Note: the PDK is modified. The flow below ran on IHP SG13G2 with a modified .lib file, in which the cells' delays, pin capacitances and power were randomly rescaled. The results are therefore not those of the original IHP SG13G2. The other PDK files (.lef, .gds, wire RC) are unchanged.

==> src/rtl/writeback_arbiter.sv <==
// writeback_arbiter: shares the register-file write port between the in-order
// pipeline writeback and a buffered long-latency result stream. A starvation
// counter forces a one-cycle pipeline stall to drain the buffer. A 32-bit
// scoreboard tracks registers with long-latency results still outstanding.
// Optional feature: define WB_ARB_BYPASS_EN to let a long-latency result skip
// the FIFO when the port is otherwise idle and the FIFO is empty.
module writeback_arbiter #(
    parameter int DEPTH        = 2,
    parameter int STARVE_LIMIT = 4
) (
    input  logic        clk,
    input  logic        rst_n,
    input  logic        pipe_valid,
    input  logic [4:0]  pipe_rd,
    input  logic [31:0] pipe_data,
    output logic        pipe_stall,
    input  logic        ll_valid,
    output logic        ll_ready,
    input  logic [4:0]  ll_rd,
    input  logic [31:0] ll_data,
    input  logic        issue_valid,
    input  logic [4:0]  issue_rd,
    output logic        rf_we,
    output logic [4:0]  rf_waddr,
    output logic [31:0] rf_wdata,
    output logic [31:0] busy_mask
);

    localparam int AW = (DEPTH > 1) ? $clog2(DEPTH) : 1;
    localparam int CW = $clog2(STARVE_LIMIT + 1);
    localparam logic [AW:0]   FULL_CNT  = (AW + 1)'(DEPTH);
    localparam logic [CW-1:0] LIMIT_CNT = CW'(STARVE_LIMIT);

    typedef enum logic {NORMAL, FORCE} state_t;

    typedef struct packed {
        logic [4:0]  rd;
        logic [31:0] data;
    } entry_t;

    state_t        state_q, state_d;
    logic [CW-1:0] starve_q, starve_d;
    logic [AW-1:0] rd_ptr_q, rd_ptr_d;
    logic [AW-1:0] wr_ptr_q, wr_ptr_d;
    logic [AW:0]   count_q, count_d;
    logic          rf_we_q, rf_we_d;
    logic [4:0]    rf_waddr_q, rf_waddr_d;
    logic [31:0]   rf_wdata_q, rf_wdata_d;
    logic [31:0]   busy_q, busy_d;
    entry_t        fifo_q [DEPTH];

    logic   empty, full;
    logic   push, pop, bypass, grant, buf_grant;
    entry_t head, win;

    assign empty      = (count_q == '0);
    assign full       = (count_q == FULL_CNT);
    assign ll_ready   = !full;
    assign head       = fifo_q[rd_ptr_q];
    assign pipe_stall = (state_q == FORCE);
    assign rf_we      = rf_we_q;
    assign rf_waddr   = rf_waddr_q;
    assign rf_wdata   = rf_wdata_q;
    assign busy_mask  = busy_q;

    // Arbitration, FIFO bookkeeping, scoreboard and next write-port values.
    always_comb begin
        state_d    = state_q;
        starve_d   = starve_q;
        rd_ptr_d   = rd_ptr_q;
        wr_ptr_d   = wr_ptr_q;
        count_d    = count_q;
        busy_d     = busy_q;
        rf_we_d    = 1'b0;
        rf_waddr_d = rf_waddr_q;
        rf_wdata_d = rf_wdata_q;
        pop        = 1'b0;
        bypass     = 1'b0;
        grant      = 1'b0;
        buf_grant  = 1'b0;
        win        = '0;

        case (state_q)
            FORCE: begin
                // Pipeline is stalled; the buffer owns the port this cycle.
                if (!empty) begin
                    pop       = 1'b1;
                    grant     = 1'b1;
                    buf_grant = 1'b1;
                    win       = head;
                end
                starve_d = '0;
                state_d  = NORMAL;
            end
            default: begin
                if (pipe_valid) begin
                    grant = 1'b1;
                    win   = '{rd: pipe_rd, data: pipe_data};
                    if (!empty) begin
                        starve_d = starve_q + 1'b1;
                        if (starve_d == LIMIT_CNT) state_d = FORCE;
                    end else begin
                        starve_d = '0;
                    end
                end else if (!empty) begin
                    pop       = 1'b1;
                    grant     = 1'b1;
                    buf_grant = 1'b1;
                    win       = head;
                    starve_d  = '0;
                end else begin
                    starve_d = '0;
`ifdef WB_ARB_BYPASS_EN
                    // Idle port and empty FIFO: write the result straight through.
                    if (ll_valid) begin
                        bypass    = 1'b1;
                        grant     = 1'b1;
                        buf_grant = 1'b1;
                        win       = '{rd: ll_rd, data: ll_data};
                    end
`endif
                end
            end
        endcase

        // Push decision uses pre-pop occupancy: a full FIFO never accepts.
        push = ll_valid && !full && !bypass;

        if (push) wr_ptr_d = wr_ptr_q + 1'b1;
        if (pop)  rd_ptr_d = rd_ptr_q + 1'b1;
        if (push && !pop)      count_d = count_q + 1'b1;
        else if (!push && pop) count_d = count_q - 1'b1;

        // Clear first so a same-cycle issue to the same register wins.
        if (buf_grant) busy_d[win.rd] = 1'b0;
        if (issue_valid && (issue_rd != 5'd0)) busy_d[issue_rd] = 1'b1;

        // x0 grants still consume their slot but never write.
        if (grant) begin
            rf_we_d    = (win.rd != 5'd0);
            rf_waddr_d = win.rd;
            rf_wdata_d = win.data;
        end
    end

    // Control state, pointers, scoreboard and registered write port.
    always_ff @(posedge clk) begin
        if (!rst_n) begin
            state_q    <= NORMAL;
            starve_q   <= '0;
            rd_ptr_q   <= '0;
            wr_ptr_q   <= '0;
            count_q    <= '0;
            busy_q     <= '0;
            rf_we_q    <= 1'b0;
            rf_waddr_q <= '0;
            rf_wdata_q <= '0;
        end else begin
            state_q    <= state_d;
            starve_q   <= starve_d;
            rd_ptr_q   <= rd_ptr_d;
            wr_ptr_q   <= wr_ptr_d;
            count_q    <= count_d;
            busy_q     <= busy_d;
            rf_we_q    <= rf_we_d;
            rf_waddr_q <= rf_waddr_d;
            rf_wdata_q <= rf_wdata_d;
        end
    end

    // FIFO storage; contents are only meaningful under the valid count.
    always_ff @(posedge clk) begin
        if (push) fifo_q[wr_ptr_q] <= '{rd: ll_rd, data: ll_data};
    end

endmodule

==> config.mk <==
export PLATFORM = ihp-sg13g2
export DESIGN_NAME = writeback_arbiter
export DESIGN_NICKNAME = d
export VERILOG_FILES = /design/src/rtl/writeback_arbiter.sv
export SDC_FILE = /design/constraint.sdc
export NUM_CORES = 1
export LEC_CHECK = 0
export BUFFER_PORTS_ARGS = -buffer_cell sg13g2_buf_2
export CORE_ASPECT_RATIO = 0.5
export CORE_MARGIN = 30
export CORE_UTILIZATION = 50
export DETAILED_ROUTE_END_ITERATION = 16
export LIB_FILES = /design/modified/sg13g2_stdcell_typ_1p20V_25C.lib
export PLACE_DENSITY = 0.73
export SETUP_SLACK_MARGIN = 0.1
export SYNTH_ARGS = -nofsm -noshare
export SYNTH_HDL_FRONTEND = slang
export SYNTH_SLANG_ARGS = --single-unit
==> constraint.sdc <==
create_clock -name clk -period 2.9 [get_ports clk]
set_input_delay 0.29 -clock clk [delete_from_list [all_inputs] [get_ports clk]]
set_output_delay 0.29 -clock clk [all_outputs]
set_load 0.03 [all_outputs]
==> ihp-sg13g2_excerpts/config.mk <==
# From ihp-sg13g2/config.mk (excerpt)
# The design's config.mk overrides what is set with ?=.
export DONT_USE_CELLS += \
sg13g2_lgcp_1 \
sg13g2_sighold \
sg13g2_slgcp_1 \
sg13g2_dfrbp_2
export CORE_MARGIN ?= 17.5
export PLACE_DENSITY ?= 0.65
export MIN_ROUTING_LAYER    ?= Metal2
export MAX_ROUTING_LAYER    ?= Metal5
==> ihp-sg13g2_excerpts/tech.lef <==
# From ihp-sg13g2/lef/sg13g2_tech.lef (excerpt)
LAYER Metal1
  TYPE ROUTING ;
  DIRECTION HORIZONTAL ;
  PITCH 0.42 ;
  WIDTH 0.16 ;
END Metal1
LAYER Metal2
  TYPE ROUTING ;
  DIRECTION VERTICAL ;
  PITCH 0.48 ;
  WIDTH 0.20 ;
END Metal2
LAYER Metal3
  TYPE ROUTING ;
  DIRECTION HORIZONTAL ;
  PITCH 0.42 ;
  WIDTH 0.20 ;
END Metal3
LAYER Metal4
  TYPE ROUTING ;
  DIRECTION VERTICAL ;
  PITCH 0.48 ;
  WIDTH 0.20 ;
END Metal4
LAYER Metal5
  TYPE ROUTING ;
  DIRECTION HORIZONTAL ;
  PITCH 0.42 ;
  WIDTH 0.20 ;
END Metal5
# From ihp-sg13g2/lef/sg13g2_stdcell.lef (excerpt)
SITE CoreSite
  CLASS CORE ;
  SIZE 0.48 BY 3.78 ;
END CoreSite
==> ihp-sg13g2_excerpts/setRC.tcl <==
# From ihp-sg13g2/setRC.tcl (excerpt)
# kohm/um and pF/um, for estimates until the routed wires are extracted.
set_layer_rc -layer Metal2 -resistance 2.53519E-03 -capacitance 1.69121E-04
set_layer_rc -layer Metal3 -resistance 1.54329E-03 -capacitance 1.82832E-04
set_layer_rc -layer Metal4 -resistance 6.31424E-04 -capacitance 1.66454E-04
set_layer_rc -layer Metal5 -resistance 6.84051E-04 -capacitance 8.57431E-05
set_wire_rc -signal -resistance 2.07259E-03 -capacitance 1.73072E-04
set_wire_rc -clock -resistance 2.48603E-03 -capacitance 1.44812E-04
==> ihp-sg13g2_excerpts/modified/cells.lib <==
/* Modified .lib (not the original IHP SG13G2 values) */
/* Excerpt of the modified library that the flow read. It holds, for a selection of cell families,
   the type with the most total area after synthesis of run 1. Some cells of the worst setup path
   after synthesis of run 1 are included. Some of that path's arcs have their delay table, with only
   the index points near the path's slews and loads. Where several tables fit an arc's edges, the
   slowest sets its delay; tables that set no delay on this path are left out. The other tables are
   samples, cut to their first index points. Other cells, attributes and tables are omitted. */
/* /design/modified/sg13g2_stdcell_typ_1p20V_25C.lib (modified) */
library (sg13g2_stdcell_typ_1p20V_25C) {
  delay_model : table_lookup;
  capacitive_load_unit (1,pf);
  leakage_power_unit : "1pW";
  time_unit : "1ns";
  voltage_unit : "1V";
  nom_voltage : 1.2;
  power_lut_template (POWER_7x7ds1) {
    variable_1 : input_transition_time;
    variable_2 : total_output_net_capacitance;
  }
  lu_table_template (TIMING_DELAY_7x7ds1) {
    variable_1 : input_net_transition;
    variable_2 : total_output_net_capacitance;
  }
  power_lut_template (passive_POWER_7x1ds1) {
    variable_1 : input_transition_time;
  }
  cell (sg13g2_a21oi_1) {
    area : 9.072;
    cell_leakage_power : 93.8711;
    pin (Y) {
      direction : "output";
      function : "!((A1*A2)+B1)";
      timing () {
        related_pin : "A1";
        timing_sense : negative_unate;
        timing_type : combinational;
        cell_rise (TIMING_DELAY_7x7ds1) {
          index_1 ("0.0186, 0.0966");
          index_2 ("0.001, 0.0234");
          values ( \
            "0.0483175, 0.184064", \
            "0.0748272, 0.217497" \
          );
        }
      }
    }
    pin (A1) {
      direction : "input";
      capacitance : 0.00259197;
    }
    pin (A2) {
      direction : "input";
      capacitance : 0.00262256;
    }
    pin (B1) {
      direction : "input";
      capacitance : 0.00247533;
    }
  }
  cell (sg13g2_and2_1) {
    area : 9.072;
    cell_leakage_power : 85.3182;
    pin (X) {
      direction : "output";
      function : "(A*B)";
      timing () {
        related_pin : "A";
        timing_sense : positive_unate;
        timing_type : combinational;
        cell_rise (TIMING_DELAY_7x7ds1) {
          index_1 ("0.0186, 0.0966, 0.174");
          index_2 ("0.001, 0.0234, 0.039");
          values ( \
            "0.051712, 0.105364, 0.139452", \
            "0.07682, 0.131231, 0.16526", \
            "0.0932966, 0.148352, 0.182557" \
          );
        }
      }
    }
    pin (A) {
      direction : "input";
      capacitance : 0.00211032;
    }
    pin (B) {
      direction : "input";
      capacitance : 0.00210498;
    }
  }
  cell (sg13g2_buf_1) {
    area : 7.2576;
    cell_leakage_power : 87.1504;
    pin (X) {
      direction : "output";
      function : "A";
      timing () {
        related_pin : "A";
        timing_sense : positive_unate;
        timing_type : combinational;
        cell_rise (TIMING_DELAY_7x7ds1) {
          index_1 ("0.0186, 0.0966");
          index_2 ("0.039, 0.0648");
          values ( \
            "0.139824, 0.203121", \
            "0.16973, 0.232927" \
          );
        }
      }
    }
    pin (A) {
      direction : "input";
      capacitance : 0.00215022;
    }
  }
  cell (sg13g2_buf_2) {
    area : 9.072;
    pin (X) {
      direction : "output";
      function : "A";
      timing () {
        related_pin : "A";
        timing_sense : positive_unate;
        timing_type : combinational;
        cell_rise (TIMING_DELAY_7x7ds1) {
          index_1 ("0.0966, 0.174");
          index_2 ("0.001, 0.0468, 0.078, 0.1296");
          values ( \
            "0.0822874, 0.144956, 0.183427, 0.2467", \
            "0.103605, 0.167578, 0.206107, 0.269459" \
          );
        }
      }
    }
    pin (A) {
      direction : "input";
      capacitance : 0.0024883;
    }
  }
  cell (sg13g2_dfrbpq_1) {
    area : 48.9888;
    cell_leakage_power : 510.516;
    pin (Q) {
      direction : "output";
      function : "IQ";
      timing () {
        related_pin : "CLK";
        timing_sense : non_unate;
        timing_type : rising_edge;
        cell_fall (TIMING_DELAY_7x7ds1) {
          index_1 ("0.0186, 0.0966");
          index_2 ("0.001, 0.0234");
          values ( \
            "0.126514, 0.171477", \
            "0.157353, 0.202419" \
          );
        }
      }
    }
    pin (CLK) {
      direction : "input";
      capacitance : 0.00232653;
      internal_power () {
        rise_power (passive_POWER_7x1ds1) {
          index_1 ("0.0186, 0.0966, 0.174");
          values ( \
            "0.00817463, 0.00788877, 0.00790831" \
          );
        }
      }
    }
    pin (D) {
      direction : "input";
      capacitance : 0.00119248;
    }
    pin (RESET_B) {
      direction : "input";
      capacitance : 0.00427279;
    }
    ff (IQ,IQN) {
      clear : "RESET_B'";
      clocked_on : "CLK";
      next_state : "D";
    }
  }
  cell (sg13g2_inv_1) {
    area : 5.4432;
    cell_leakage_power : 39.692;
    pin (Y) {
      direction : "output";
      function : "!(A)";
      timing () {
        related_pin : "A";
        timing_sense : negative_unate;
        timing_type : combinational;
        cell_rise (TIMING_DELAY_7x7ds1) {
          index_1 ("0.0186, 0.0966, 0.174");
          index_2 ("0.001, 0.0234");
          values ( \
            "0.0183026, 0.0755582", \
            "0.0354517, 0.113367", \
            "0.0440188, 0.143317" \
          );
        }
      }
    }
    pin (A) {
      direction : "input";
      capacitance : 0.00246601;
    }
  }
  cell (sg13g2_mux2_1) {
    area : 18.144;
    cell_leakage_power : 288.217;
    pin (X) {
      direction : "output";
      function : "(!S*A0)+(S*A1)";
      timing () {
        related_pin : "S";
        timing_sense : negative_unate;
        timing_type : combinational;
        when : "(A0 * !A1)";
        cell_fall (TIMING_DELAY_7x7ds1) {
          index_1 ("0.0966, 0.174");
          index_2 ("0.001, 0.0234");
          values ( \
            "0.154793, 0.214197", \
            "0.173939, 0.233238" \
          );
        }
      }
      internal_power () {
        related_pin : "S";
        rise_power (POWER_7x7ds1) {
          index_1 ("0.0186, 0.0966");
          index_2 ("0.001, 0.0234");
          values ( \
            "0.00762449, 0.00794419", \
            "0.00754776, 0.00785125" \
          );
        }
      }
    }
    pin (A0) {
      direction : "input";
      capacitance : 0.00289177;
    }
    pin (A1) {
      direction : "input";
      capacitance : 0.00299999;
    }
    pin (S) {
      direction : "input";
      capacitance : 0.00525232;
    }
  }
  cell (sg13g2_nand2_1) {
    area : 7.2576;
    cell_leakage_power : 58.4968;
    pin (Y) {
      direction : "output";
      function : "!(A*B)";
      timing () {
        related_pin : "A";
        timing_sense : negative_unate;
        timing_type : combinational;
        cell_fall (TIMING_DELAY_7x7ds1) {
          index_1 ("0.0186, 0.0966");
          index_2 ("0.0234, 0.039");
          values ( \
            "0.146488, 0.221702", \
            "0.195407, 0.271609" \
          );
        }
      }
    }
    pin (A) {
      direction : "input";
      capacitance : 0.00259734;
    }
    pin (B) {
      direction : "input";
      capacitance : 0.00268031;
    }
  }
  cell (sg13g2_nor2_1) {
    area : 7.2576;
    cell_leakage_power : 76.2896;
    pin (Y) {
      direction : "output";
      function : "!(A+B)";
      timing () {
        related_pin : "A";
        timing_sense : negative_unate;
        timing_type : combinational;
        cell_rise (TIMING_DELAY_7x7ds1) {
          index_1 ("0.0186, 0.0966, 0.174");
          index_2 ("0.001, 0.0234");
          values ( \
            "0.050757, 0.20923", \
            "0.0793888, 0.246888", \
            "0.0949463, 0.279747" \
          );
        }
      }
      internal_power () {
        related_pin : "B";
        rise_power (POWER_7x7ds1) {
          index_1 ("0.0186, 0.0966");
          index_2 ("0.001, 0.0234");
          values ( \
            "0.00167468, 0.00198792", \
            "0.00161214, 0.00179802" \
          );
        }
      }
    }
    pin (A) {
      direction : "input";
      capacitance : 0.00337515;
    }
    pin (B) {
      direction : "input";
      capacitance : 0.00324016;
    }
  }
  cell (sg13g2_o21ai_1) {
    area : 9.072;
    cell_leakage_power : 145.636;
    pin (Y) {
      direction : "output";
      function : "!((A1+A2)*B1)";
      timing () {
        related_pin : "A1";
        timing_sense : negative_unate;
        timing_type : combinational;
        cell_rise (TIMING_DELAY_7x7ds1) {
          index_1 ("0.0186, 0.0966, 0.174");
          index_2 ("0.001, 0.0234, 0.039");
          values ( \
            "0.0588205, 0.196792, 0.291266", \
            "0.0839065, 0.225308, 0.320031", \
            "0.100218, 0.249713, 0.344783" \
          );
        }
      }
    }
    pin (A1) {
      direction : "input";
      capacitance : 0.00293325;
    }
    pin (A2) {
      direction : "input";
      capacitance : 0.00290632;
    }
    pin (B1) {
      direction : "input";
      capacitance : 0.00279238;
    }
  }
  cell (sg13g2_or2_1) {
    area : 9.072;
    cell_leakage_power : 151.661;
    pin (X) {
      direction : "output";
      function : "(A+B)";
      timing () {
        related_pin : "A";
        timing_sense : positive_unate;
        timing_type : combinational;
        cell_rise (TIMING_DELAY_7x7ds1) {
          index_1 ("0.0186, 0.0966");
          index_2 ("0.001, 0.0234");
          values ( \
            "0.0648217, 0.140692", \
            "0.10756, 0.184032" \
          );
        }
      }
    }
    pin (A) {
      direction : "input";
      capacitance : 0.00214781;
    }
    pin (B) {
      direction : "input";
      capacitance : 0.00199849;
    }
  }
  cell (sg13g2_tiehi) {
    area : 7.2576;
    cell_leakage_power : 39.4849;
    pin (L_HI) {
      direction : "output";
      function : "1";
    }
  }
  cell (sg13g2_xnor2_1) {
    area : 14.5152;
    cell_leakage_power : 167.5;
    pin (Y) {
      direction : "output";
      function : "!(A^B)";
      timing () {
        related_pin : "A";
        timing_sense : non_unate;
        timing_type : combinational;
        cell_rise (TIMING_DELAY_7x7ds1) {
          index_1 ("0.0186, 0.0966");
          index_2 ("0.001, 0.0234, 0.039");
          values ( \
            "0.0478686, 0.164045, 0.243185", \
            "0.0721053, 0.192353, 0.271814" \
          );
        }
      }
    }
    pin (A) {
      direction : "input";
      capacitance : 0.00444121;
    }
    pin (B) {
      direction : "input";
      capacitance : 0.00401976;
    }
  }
}
Results with the modified .lib:
Cells and area after synthesis of run 1, for the excerpt's cell types

Cells by type:

| cell type                     | number | area of all instances (µm²) |
|---|---|---|
| dfrbpq_1                      | 153    | 7495.3 |
| mux2_1                        | 110    | 1995.8 |
| nor2_1                        | 135    | 979.8 |
| a21oi_1                       | 66     | 598.8 |
| o21ai_1                       | 39     | 353.8 |
| nand2_1                       | 34     | 246.8 |
| buf_1                         | 32     | 232.2 |
| buf_2                         | 18     | 163.3 |
| and2_1                        | 6      | 54.4 |
| inv_1                         | 10     | 54.4 |
| xnor2_1                       | 2      | 29.0 |
| or2_1                         | 3      | 27.2 |
| tiehi                         | 1      | 7.3 |
| types not in the excerpt (16) | 102    | 1010.5 |
| total                         | 711    | 13248.7 |

Worst setup path after synthesis of run 1, arc by arc

Ideal clock, no wire load.

Path kind: register -> register
Clock arrival at the launching flip-flop: 0.0000 ns

Arcs:

| cell type | arc    | edges      | input transition (ns) | output load (pF) | cell delay (ns) | arrival at the output (ns) |
|---|---|---|---|---|---|---|
| dfrbpq_1  | CLK->Q | rise->fall | 0.0000                | 0.0024           | 0.1221          | 0.1221 |
| buf_2     | A->X   | fall->fall | 0.0153                | 0.0184           | 0.0728          | 0.1949 |
| inv_1     | A->Y   | fall->rise | 0.0359                | 0.0059           | 0.0357          | 0.2306 |
| nand2_1   | A->Y   | rise->fall | 0.0315                | 0.0378           | 0.2240          | 0.4546 |
| nand3_1   | C->Y   | fall->rise | 0.2581                | 0.0022           | 0.1155          | 0.5701 |
| buf_1     | A->X   | rise->rise | 0.0849                | 0.0447           | 0.1792          | 0.7494 |
| buf_2     | A->X   | rise->rise | 0.1669                | 0.0530           | 0.1732          | 0.9225 |
| mux2_1    | S->X   | rise->fall | 0.1037                | 0.0012           | 0.1571          | 1.0796 |

Data arrival time: 1.0796 ns
Required time: 2.8012 ns
Setup slack: 1.7216 ns

Results with the modified .lib:
==> reports/qor_table.md, run 1 <==
| Group | Quantity | Reported |
|---|---|---|
| pwr | Peak supply drop | 2820 uV |
| worst setup path | CP Capture Type | flop |
| drt | Detailed-routed wire length on Metal4 | 806 um |
| drt | Number of nets with antenna violations after routing | 0 |
| drt | Detailed-routed wire length on Metal3 | 10.8 mm |
| cts | Number of buffers inserted during clock tree synthesis | 49 |
| final layout | Highest-count cells in the layout ignoring fill and taps | buf_2 (156), dfrbpq_1 (153), tiehi (153) |
| placed design | Final HPWL DP | 23.1 mm |
| hold path | Hold path startpoint | ll_data[0] |
| worst setup path | CP Class | reg2reg |
| pwr | Cell internal pwr | 3830 uW |
| sta | Fmax achieved | 613 MHz |
| drt | Initial detailed-routing violation count | 341 |
| final layout | Share of final-layout standard cells stronger than drive strength 1 | 19.6% |
| floorplanning | Count of pins on the block boundary | 156 |
| yosys | Unique cell type count in the Yosys netlist | 29 |
| floorplanning | Number of cell rows | 30 |
| yosys | Seq cells post-synth | 153 |
| sta | Number of max-fanout violations in the final report | 1 |
| pwr | Power spent charging and discharging nets | 1120 uW |
| cts | Cell at the root of the clock tree | buf_8 |
| grt | Number of antenna violations at the first check in global routing | 0 |
| floorplanning | CORE AREA | 26100 sq um |
| hold path | Hold Crit Depth | 2 |
| final layout | Core occupancy in the finished layout | 66.2% |
| final layout | Sequential cell area | 7500 sq um |
| sta | Transition at the pin with the smallest max-transition slack | 503 ps |
| final layout | Number of standard cells in the layout, taps in and fillers out | 1074 |
| cts | Post-CTS sizing | 0 |
| sta | Final Hold Violating Endpoints | 0 |
| final layout | Relative area change from synthesis to final layout | 30.3% |
| floorplanning | Die Span Y | 175 um |
| pwr | Net switching fraction of the power | 22.7% |
| sta | Clock period minus final worst setup slack | 1630 ps |
| final layout | Most common library cell in the layout ignoring fill and taps | buf_2 |
| worst setup path | Sum of buffers and inverters on the critical path | 3 |
| pwr | Total power | 4950 uW |
| floorplanning | Starting density of the core | 50.8% |
| pwr | Proportion of power drawn by combinational gates | 12.5% |
| sta | Number of endpoints failing setup at the final stage | 0 |
| final layout | # nets final | 1153 |
| cts | Bufs on Longest Clock Path | 3 |
| worst setup path | Cell depth of the worst flop-to-flop path | 7 |
| sta | Post-Route Setup TNS | 0 ps |
| placed design | Port Buffers | 155 |
| hold path | Destination of the worst hold path | fifo_q[0][0] |
| placed design | Routability congestion estimate from global placement | 0.505 |
| grt | Total overflow reported by the global router | 0 |
| pwr | Static leakage | 0.505 uW |
| yosys | Largest cells by area after synthesis | dfrbpq_1 (57%), mux2_1 (15%), nor2_1 (7.4%) |
| yosys | Mapped Cells | 711 |
| worst setup path | Endpoint of the worst register-to-register path | fifo_q[0][14] |
| sta | Final clock period utilization by the worst path | 56.3% |
| drt | Wirelength, routed | 29.2 mm |
| worst setup path | Data arrival time of the worst path | 1840 ps |
| worst setup path | Cell with the largest stage delay on the worst path | nor2_1 |
| pwr | Sequential group share of total power | 50.7% |
| cts | Register clock-pin slew on the reported worst setup and hold paths | 20 ps |
| pwr | Power per cell area | 287 nW/um^2 |
| drt | Number of vias after detailed routing | 5873 |
| cts | TritonCTS clock tree | done |
| sta | Setup repair after global routing missed its margin | no |
| drt | Length of routed wiring on Metal2 | 17.5 mm |
| worst setup path | Element type at the critical path start | flop |
| yosys | Netlist area before placement | 13200 sq um |
| yosys | Average cell area after synthesis | 18.6 sq um |
| placed design | Cell area after placement | 15700 sq um |
| drt | # DRC | 0 |
| drt | Via count normalized by instance count | 5.47 |
| grt | Global-route wire length before repair | 43.7 mm |
| flow run | Count of maximum capacitance violations | 0 |
| cts | Total of hold buffers inserted after clock tree synthesis | 0 |
| grt | Maximum number of pins on one net before global-route repair | 17 |
| final layout | Final instance area | 17300 sq um |
| yosys | Yosys synthesis warning count | 1 |
| drt | Post-DR wirelength/cell | 27.2 um |
| cts | Setup repair bufs after CTS | 0 |
| sta | Tightest slew margin relative to the limit | 80.0% |
| grt | Number of global-route vias before repair | 6205 |
| hold path | Worst min-delay path category | in2reg |
| cts | Clock latency at the later pin of the worst-skew pair | 310 ps |
| worst setup path | Family with the most delay on the worst path | simple AND/OR/NAND/NOR gates |
| sta | Final-report max-slew violation count | 0 |
| placed design | Placed Instances | 1018 |
| final layout | Inserted Diodes | 0 |
| cts | Clock sink count | 153 |
| worst setup path | Stage delay of the slowest cell on the critical path | 400 ps |
| final layout | Total area of multi-input combinational cells | 5280 sq um |
| worst setup path | Max Fanout on Critical Path | 8 |
| drt | Detailed-routing iteration count for the pre-antenna-repair pass | 5 |
| pwr | Part of the power in the clock network | 36.8% |
| cts | Max H-tree Level | 5 |
| sta | Post-route clock skew | 5.28 ps |
| status | Run status | complete, but fails checks |
| grt | Overall global routing resource usage | 7.41% |
| worst setup path | Source of the worst register-to-register timing path | count_q[0] |
| worst setup path | Req. time, crit path | 3110 ps |
| floorplanning | Horizontal die dimension | 290 um |
| worst setup path | Crit path cell chain | inv_1, nand2_1, nand2_1, nor2_1, buf_1, buf_1, mux2_1 |
| yosys | Area share of the leading cell type in the synthesized netlist | 56.6% |
| yosys | Seq/Total Area, Yosys | 56.6% |
| floorplanning | Well tap count | 0 |
| worst setup path | R2r setup slk | 1270 ps |
| final layout | Filler cells | 1275 |
| status | Violated checks | max-fanout violations |
| yosys | Cell taking the most area after synthesis | dfrbpq_1 |
| floorplanning | Die Footprint | 50800 sq um |
state kept, by name, summed over array words and instances, names as in the netlist, named ones only:
register and count:
fifo_q 74, busy_mask 32, rf_wdata 32, rf_waddr 5, starve_q 3, count_q 2
pipe_stall 1, rd_ptr_q 1, rf_we 1, wr_ptr_q 1
cells by family (layout without fill, tap and decap cells):
| family | after synthesis | after routing | synth area share (%) |
|---|---|---|---|
| flops | 153 | 153 | 56.6 |
| simple gates | 268 | 268 | 16.3 |
| mux | 111 | 111 | 15.2 |
| other cells | 1 | 153 | 0.0548 |
| xor+xnor | 4 | 4 | 0.438 |
| buf+inv | 61 | 272 | 3.51 |
| compound gates | 113 | 113 | 7.96 |
worst register-to-register path, stage by stage (launching register included):
cell,delay [ps]
dfrbpq_1,200
inv_1,60
nand2_1,100
nand2_1,120
nor2_1,400
buf_1,230
buf_1,240
mux2_1,190
layout make-up:
cell class	instances	area share, %
flip-flops and latches	153	43.4
multi-input cells	496	30.6
repair buffers	206	10.3
clock buffers	49	8.71
tie cells	153	6.43
inverters	10	0.315
clock inverters	7	0.221
metrics by stage:
step                      hold WS (ps)  worst slack [ps]
after floorplan                    213              1720
after global placement             221              1260
after detailed placement           232              1170
after CTS                          130              1240
after global routing               129              1120
final                              157              1270
per-layer routing:
metal	vias to the layer above	GRT usage, %	part of all wire [%]
Metal1	3122	-	-
Metal2	2616	20.7	60
Metal3	129	10.1	37
Metal4	6	0.0168	2.8
Metal5	-	0	0.069
worst max path at each step:
stage          cells past startpoint       start       endpoint
6_report                           7  count_q[0]  fifo_q[0][14]
5_1_grt                            7  count_q[0]  fifo_q[0][17]
4_1_cts                            7  count_q[0]  fifo_q[0][17]
3_5_place_dp                       7  pipe_valid  busy_mask[23]
3_3_place_gp                       6  pipe_valid  busy_mask[11]
2_1_floorplan                      7  count_q[0]  fifo_q[1][35]
power by group through the flow:
stage / logic [uW] / registers (uW) / clock network (uW)
6_report: 617 / 2510 / 1820
5_1_grt: 684 / 2530 / 1940
4_1_cts: 620 / 2510 / 1840
3_5_place_dp: 613 / 2520 / 0
3_3_place_gp: 598 / 2510 / 0
2_1_floorplan: 412 / 2530 / 0
synth_stat cells:
library cell  count
a21o_1            4
a21oi_1          66
a221oi_1          2
a22oi_1           2
and2_1            6
and3_1            2
buf_1            32
buf_2            18
buf_4             1
dfrbpq_1        153
inv_1            10
mux2_1          110
mux2_2            1
nand2_1          34
nand2_2           2
nand2b_1          9
nand3_1          15
nand3b_1          2
nand4_1           2
nor2_1          135
nor2_2            2
nor2b_1           8
nor3_1           46
nor4_1            2
o21ai_1          39
or2_1             3
tiehi             1
xnor2_1           2
xor2_1            2
(Power assumes the default switching activity.)
==> run 2, diff against run 1 <==
- PLACE_DENSITY: 0.73 -> 0.76
- clock period: 2.9 -> 1.4 ns (I/O delays scaled with it)
Results with the modified .lib:
==> run 2 against run 1 <==
Effect of this change: the run still ends with max-fanout violations unresolved; first-iteration DRC count increased by 11%; utilization increased by 4.3 points; register-to-register slack got worse by 1100 ps; critical path depth unchanged; global-route usage increased by 0.33 points; die area unchanged; via count increased by 7.6%; cell count increased by 7.6%; sequential power increased by 110%; routed wire length increased by 5.4%; hold slack got worse by 140 ps; combinational power increased by 130%; largest cell class unchanged; largest power group unchanged.
==> reports/qor_table.md, run 2 (synthesis results as in run 1) <==
| Group | Quantity | Reported |
|---|---|---|
| flow run | Count of maximum capacitance violations | 0 |
| cts | TritonCTS clock tree | done |
| sta | Clock period minus final worst setup slack | 1230 ps |
| grt | Number of global-route vias before repair | 6344 |
| sta | Number of endpoints failing setup at the final stage | 0 |
| placed design | Routability congestion estimate from global placement | 0.510 |
| cts | Clock sink count | 153 |
| floorplanning | Number of cell rows | 30 |
| cts | Register clock-pin slew on the reported worst setup and hold paths | 20 ps |
| floorplanning | Well tap count | 0 |
| sta | Transition at the pin with the smallest max-transition slack | 336 ps |
| sta | Tightest slew margin relative to the limit | 86.6% |
| pwr | Peak supply drop | 8280 uV |
| sta | Worst Slack Setup Final | 170 ps |
| sta | Post-route clock skew | 9.98 ps |
| cts | Cell at the root of the clock tree | buf_8 |
| placed design | Port Buffers | 155 |
| status | Run status | complete, but fails checks |
| floorplanning | Count of pins on the block boundary | 156 |
| drt | Wirelength, routed | 30.7 mm |
| worst setup path | Req. time, crit path | 1600 ps |
| final layout | Share of final-layout standard cells stronger than drive strength 1 | 19.6% |
| floorplanning | Die Footprint | 50800 sq um |
| drt | # DRC | 0 |
| worst setup path | Element type at the critical path start | flop |
| grt | Maximum number of pins on one net before global-route repair | 17 |
| status | Violated checks | max-fanout violations |
| grt | Overall global routing resource usage | 7.74% |
| final layout | Relative area change from synthesis to final layout | 38.8% |
| final layout | Most common library cell in the layout ignoring fill and taps | buf_2 |
| cts | Bufs on Longest Clock Path | 3 |
| cts | Max H-tree Level | 5 |
| final layout | Total area of multi-input combinational cells | 5280 sq um |
| final layout | # nets final | 1235 |
| floorplanning | Die Span Y | 175 um |
| drt | Number of nets with antenna violations after routing | 0 |
| final layout | Filler cells | 1134 |
| final layout | Top register by number of flip-flops | fifo_q |
| final layout | Highest-count cells in the layout ignoring fill and taps | buf_2 (167), dfrbpq_1 (153), tiehi (153) |
| grt | Number of antenna violations at the first check in global routing | 0 |
| grt | Total overflow reported by the global router | 0 |
| sta | Setup repair after global routing missed its margin | yes |
| final layout | Sequential cell area | 7500 sq um |
| grt | Global-route wire length before repair | 45.8 mm |
| cts | Clock latency at the later pin of the worst-skew pair | 310 ps |
| worst setup path | CP Capture Type | flop |
| sta | Post-Route Setup TNS | 0 ps |
| worst setup path | Max Fanout on Critical Path | 7 |
| cts | Number of buffers inserted during clock tree synthesis | 49 |
| pwr | Static leakage | 0.484 uW |
| floorplanning | Starting density of the core | 50.8% |
| sta | Final clock period utilization by the worst path | 87.9% |
| drt | Number of vias after detailed routing | 6322 |
| hold path | Worst min-delay path category | in2reg |
| drt | Detailed-routing iteration count for the pre-antenna-repair pass | 4 |
| sta | Number of max-fanout violations in the final report | 1 |
| sta | Fmax achieved | 813 MHz |
| drt | Via count normalized by instance count | 5.47 |
| worst setup path | CP Class | reg2reg |
| final layout | Inserted Diodes | 0 |
| placed design | Worst slack, placed | 103 ps |
| drt | Initial detailed-routing violation count | 377 |
| worst setup path | Data arrival time of the worst path | 1430 ps |
| final layout | Largest register FFs | 74 |
| floorplanning | Horizontal die dimension | 290 um |
| sta | Final-report max-slew violation count | 0 |
| sta | Final Hold Violating Endpoints | 0 |
| pwr | Power per cell area | 566 nW/um^2 |
| drt | Post-DR wirelength/cell | 26.6 um |
| floorplanning | CORE AREA | 26100 sq um |
| placed design | Final HPWL DP | 23.1 mm |
-- run 2: cell type report --
cell class	count	share of cell area [%]
Clock inverter	7	0.207
Timing Repair Buffer	288	15.8
Inverter	10	0.296
Tie cell	153	6.04
Multi-Input combinational cell	496	28.7
Clock buffer	49	8.18
Sequential cell	153	40.7
-- run 2: timing repair --
item | in CTS | in global routing
hold buffers | 46 | 6
setup endpoints to repair | 0 | 63
resized for setup | 0 | 6
hold endpoints to repair | 69 | 10
setup buffers | 0 | 8
-- run 2: power breakdown --
part	internal (uW)	switching [uW]
sequential	4970	236
combinational	656	748
clock	2380	1420
total	8000	2410
-- run 2: per-layer routing --
layer   global-route usage (%)  vias up  share of wire (%)  wire, um
Metal1                       -     3286                  -         -
Metal4                   0.101        0                4.0      1230
Metal2                    22.0     2838                 60     18600
Metal5                       0        -                  0         0
Metal3                    10.2      198                 36     11000
-- run 2: critical path, cell delays in order, from the launching register on --
cell and delay [ps]:
dfrbpq_1 230, mux2_2 220, nor3_1 230, nand2_2 110, buf_4 100, buf_1 80
nor2_1 80, a21oi_1 80
-- run 2: stage by stage --
stage / instances / utilization (%) / hold slack [ps] / total power, uW / cell area, sq um
finish: 1156 / 70.5 / 20.3 / 10400 / 18400
global route: 1156 / 70.5 / 2.78 / 10800 / 18400
CTS: 1142 / 69.8 / 0.402 / 10400 / 18200
detailed placement: 1040 / 61.0 / 220 / 6520 / 15900
global placement: 1040 / 61.0 / 220 / 6470 / 15900
floorplan: 863 / - / 213 / 6090 / 14400
-- run 2: path summary, 6_finish.rpt --
check / slack (ps) / from / depth (start not counted) / endpoint
worst max-delay path: 170 / flop / 7 / busy_mask[24]
worst min register to register: 230 / starve_q[2] / 1 / pipe_stall
worst max register to register: 170 / flop / 7 / busy_mask[24]
worst min-delay path: 20 / pipe_data[24] / 3 / rf_wdata[24]
==> run 3, diff against run 2 <==
- CELL_PAD_IN_SITES_DETAIL_PLACEMENT: not set -> 0
- CELL_PAD_IN_SITES_GLOBAL_PLACEMENT: not set -> 2
- CORE_UTILIZATION: 50 -> 34
Results with the modified .lib:
==> run 3 against run 2 <==
Effect of this change: the flow still finishes with violations (max-fanout violations); cell count is 4.9% lower; fmax is 4.5% higher; routed wire length grew 0.41%; sequential cell count is the same; sequential power barely moved; highest routed layer unchanged.
==> reports/qor_table.md, run 3 (synthesis results as in run 1) <==
| Group | Quantity | Reported |
|---|---|---|
| status | Run status | complete, but fails checks |
| status | Violated checks | max-fanout violations |
| grt | Global-route wire length before repair | 46.8 mm |
| final layout | Filler cells | 2238 |
| cts | Clock sink count | 153 |
| sta | Transition at the pin with the smallest max-transition slack | 407 ps |
| final layout | Core occupancy in the finished layout | 48.0% |
| grt | Number of global-route vias before repair | 6515 |
| sta | Final-report max-slew violation count | 0 |
| worst setup path | Family with the most delay on the worst path | buffers and inverters |
| sta | Fmax achieved | 850 MHz |
| worst setup path | Element type at the critical path start | flop |
| floorplanning | Starting density of the core | 34.9% |
| cts | Max H-tree Level | 5 |
| flow run | Count of maximum capacitance violations | 0 |
| placed design | Cell area after placement | 15900 sq um |
| grt | Overall global routing resource usage | 6.04% |
| hold path | Worst min-delay path category | in2reg |
| drt | Number of vias after detailed routing | 5779 |
| worst setup path | Crit path cell chain | buf_1, buf_2, mux2_1, nor2_1, nor3_1, a21oi_1, nor2_1 |
| sta | Setup repair after global routing missed its margin | yes |
| placed design | Port Buffers | 155 |
| floorplanning | Die Footprint | 67700 sq um |
| floorplanning | Die Span Y | 200 um |
| floorplanning | Count of pins on the block boundary | 156 |
| worst setup path | Sum of buffers and inverters on the critical path | 2 |
| worst setup path | Most used cell, CP | nor2_1 |
| cts | TritonCTS clock tree | done |
| placed design | Final HPWL DP | 25.0 mm |
| final layout | # nets final | 1178 |
| floorplanning | Well tap count | 0 |
| final layout | Relative area change from synthesis to final layout | 37.5% |
| pwr | Power per cell area | 644 nW/um^2 |
| cts | Number of buffers inserted during clock tree synthesis | 49 |
| final layout | Most common library cell in the layout ignoring fill and taps | buf_2 |
| final layout | Total area of multi-input combinational cells | 5290 sq um |
| grt | Number of antenna violations at the first check in global routing | 0 |
| sta | Clock period minus final worst setup slack | 1180 ps |
| placed design | Routability congestion estimate from global placement | 0.512 |
| final layout | Final instance area | 18200 sq um |
| cts | Register clock-pin slew on the reported worst setup and hold paths | 20 ps |
| hold path | Hold Crit Depth | 2 |
| worst setup path | Cell depth of the worst flop-to-flop path | 7 |
| sta | Number of endpoints failing setup at the final stage | 0 |
| pwr | Static leakage | 0.978 uW |
| sta | Post-route clock skew | 4.21 ps |
| grt | Maximum number of pins on one net before global-route repair | 17 |
| sta | Number of max-fanout violations in the final report | 1 |
| drt | Wirelength, routed | 30.9 mm |
| grt | Total overflow reported by the global router | 0 |
| final layout | Share of final-layout standard cells stronger than drive strength 1 | 21.5% |
| drt | Initial detailed-routing violation count | 186 |
| sta | Post-Route Setup TNS | 0 ps |
| placed design | Placed Instances | 1043 |
| final layout | Sequential cell area | 7500 sq um |
| drt | Post-DR wirelength/cell | 28.1 um |
| drt | Detailed-routing iteration count for the pre-antenna-repair pass | 4 |
| worst setup path | CP Class | reg2reg |
| floorplanning | Number of cell rows | 36 |
| worst setup path | Critical path depth in cells | 7 |
| final layout | Inserted Diodes | 0 |
| worst setup path | Req. time, crit path | 1540 ps |
| cts | Bufs on Longest Clock Path | 3 |
| final layout | Largest register FFs | 74 |
| pwr | Peak supply drop | 7980 uV |
| worst setup path | Cell with the largest stage delay on the worst path | dfrbpq_1 |
| drt | # DRC | 0 |
| floorplanning | CORE AREA | 38000 sq um |
| cts | Clock latency at the later pin of the worst-skew pair | 240 ps |
| worst setup path | CP Capture Type | flop |
| drt | Via count normalized by instance count | 5.26 |
| final layout | Highest-count cells in the layout ignoring fill and taps | buf_2 (180), dfrbpq_1 (153), tiehi (153) |
| sta | Final clock period utilization by the worst path | 84.1% |
| drt | Number of nets with antenna violations after routing | 0 |
| cts | Cell at the root of the clock tree | buf_16 |
| final layout | Top register by number of flip-flops | fifo_q |
| final layout | Number of standard cells in the layout, taps in and fillers out | 1099 |
| worst setup path | Stage delay of the slowest cell on the critical path | 220 ps |
| sta | Final Hold Violating Endpoints | 0 |
| worst setup path | Max Fanout on Critical Path | 8 |
| worst setup path | Data arrival time of the worst path | 1310 ps |
| sta | Tightest slew margin relative to the limit | 83.8% |
| floorplanning | Horizontal die dimension | 339 um |
[run 3: worst paths after layout]
| kind | start | to | slack (ps) |
|---|---|---|---|
| max | flop | rf_wdata[15] | 220 |
| min | ll_data[21] | fifo_q[0][21] | 70 |
| max reg2reg | flop | rf_wdata[15] | 220 |
| min reg2reg | starve_q[2] | pipe_stall | 230 |
[run 3: metrics by stage]
stage | worst slack (ps) | hold WS, ps | total power, uW
6_report | 223 | 69.6 | 11700
5_1_grt | 98.5 | 35.9 | 12200
3_5_place_dp | 69.8 | 225 | 6550
3_3_place_gp | 77.3 | 219 | 6520
4_1_cts | 127 | 35.4 | 11800
2_1_floorplan | 222 | 213 | 6090
[run 3: layer usage]
| metal | global-route usage (%) | wire length [um] | vias to the layer above |
|---|---|---|---|
| Metal5 | 0 | 0 | - |
| Metal2 | 15.7 | 18200 | 2562 |
| Metal4 | 0 | 163 | 0 |
| Metal3 | 9.26 | 12500 | 39 |
| Metal1 | - | - | 3178 |
[run 3: what timing repair did]
| item | CTS | global route |
|---|---|---|
| setup endpoints to repair | 1 | 22 |
| gates resized for setup | 1 | 6 |
| setup buffers | 0 | 0 |
| hold buffers | 0 | 0 |
[run 3: power by group]
group	internal (uW)	total [uW]	switching, uW
Sequential	4970	5200	226
Combinational	598	1310	711
Clock	3560	5220	1660
Total	9130	11700	2590
[run 3: area by class of cell]
| cell class | count | share of cell area, % |
|---|---|---|
| flip-flops and latches | 153 | 41.1 |
| multi-input cells | 496 | 29.1 |
| repair buffers | 231 | 11.0 |
| clock inverters | 7 | 0.209 |
| inverters | 10 | 0.299 |
| clock buffers | 49 | 12.2 |
| tie cells | 153 | 6.10 |
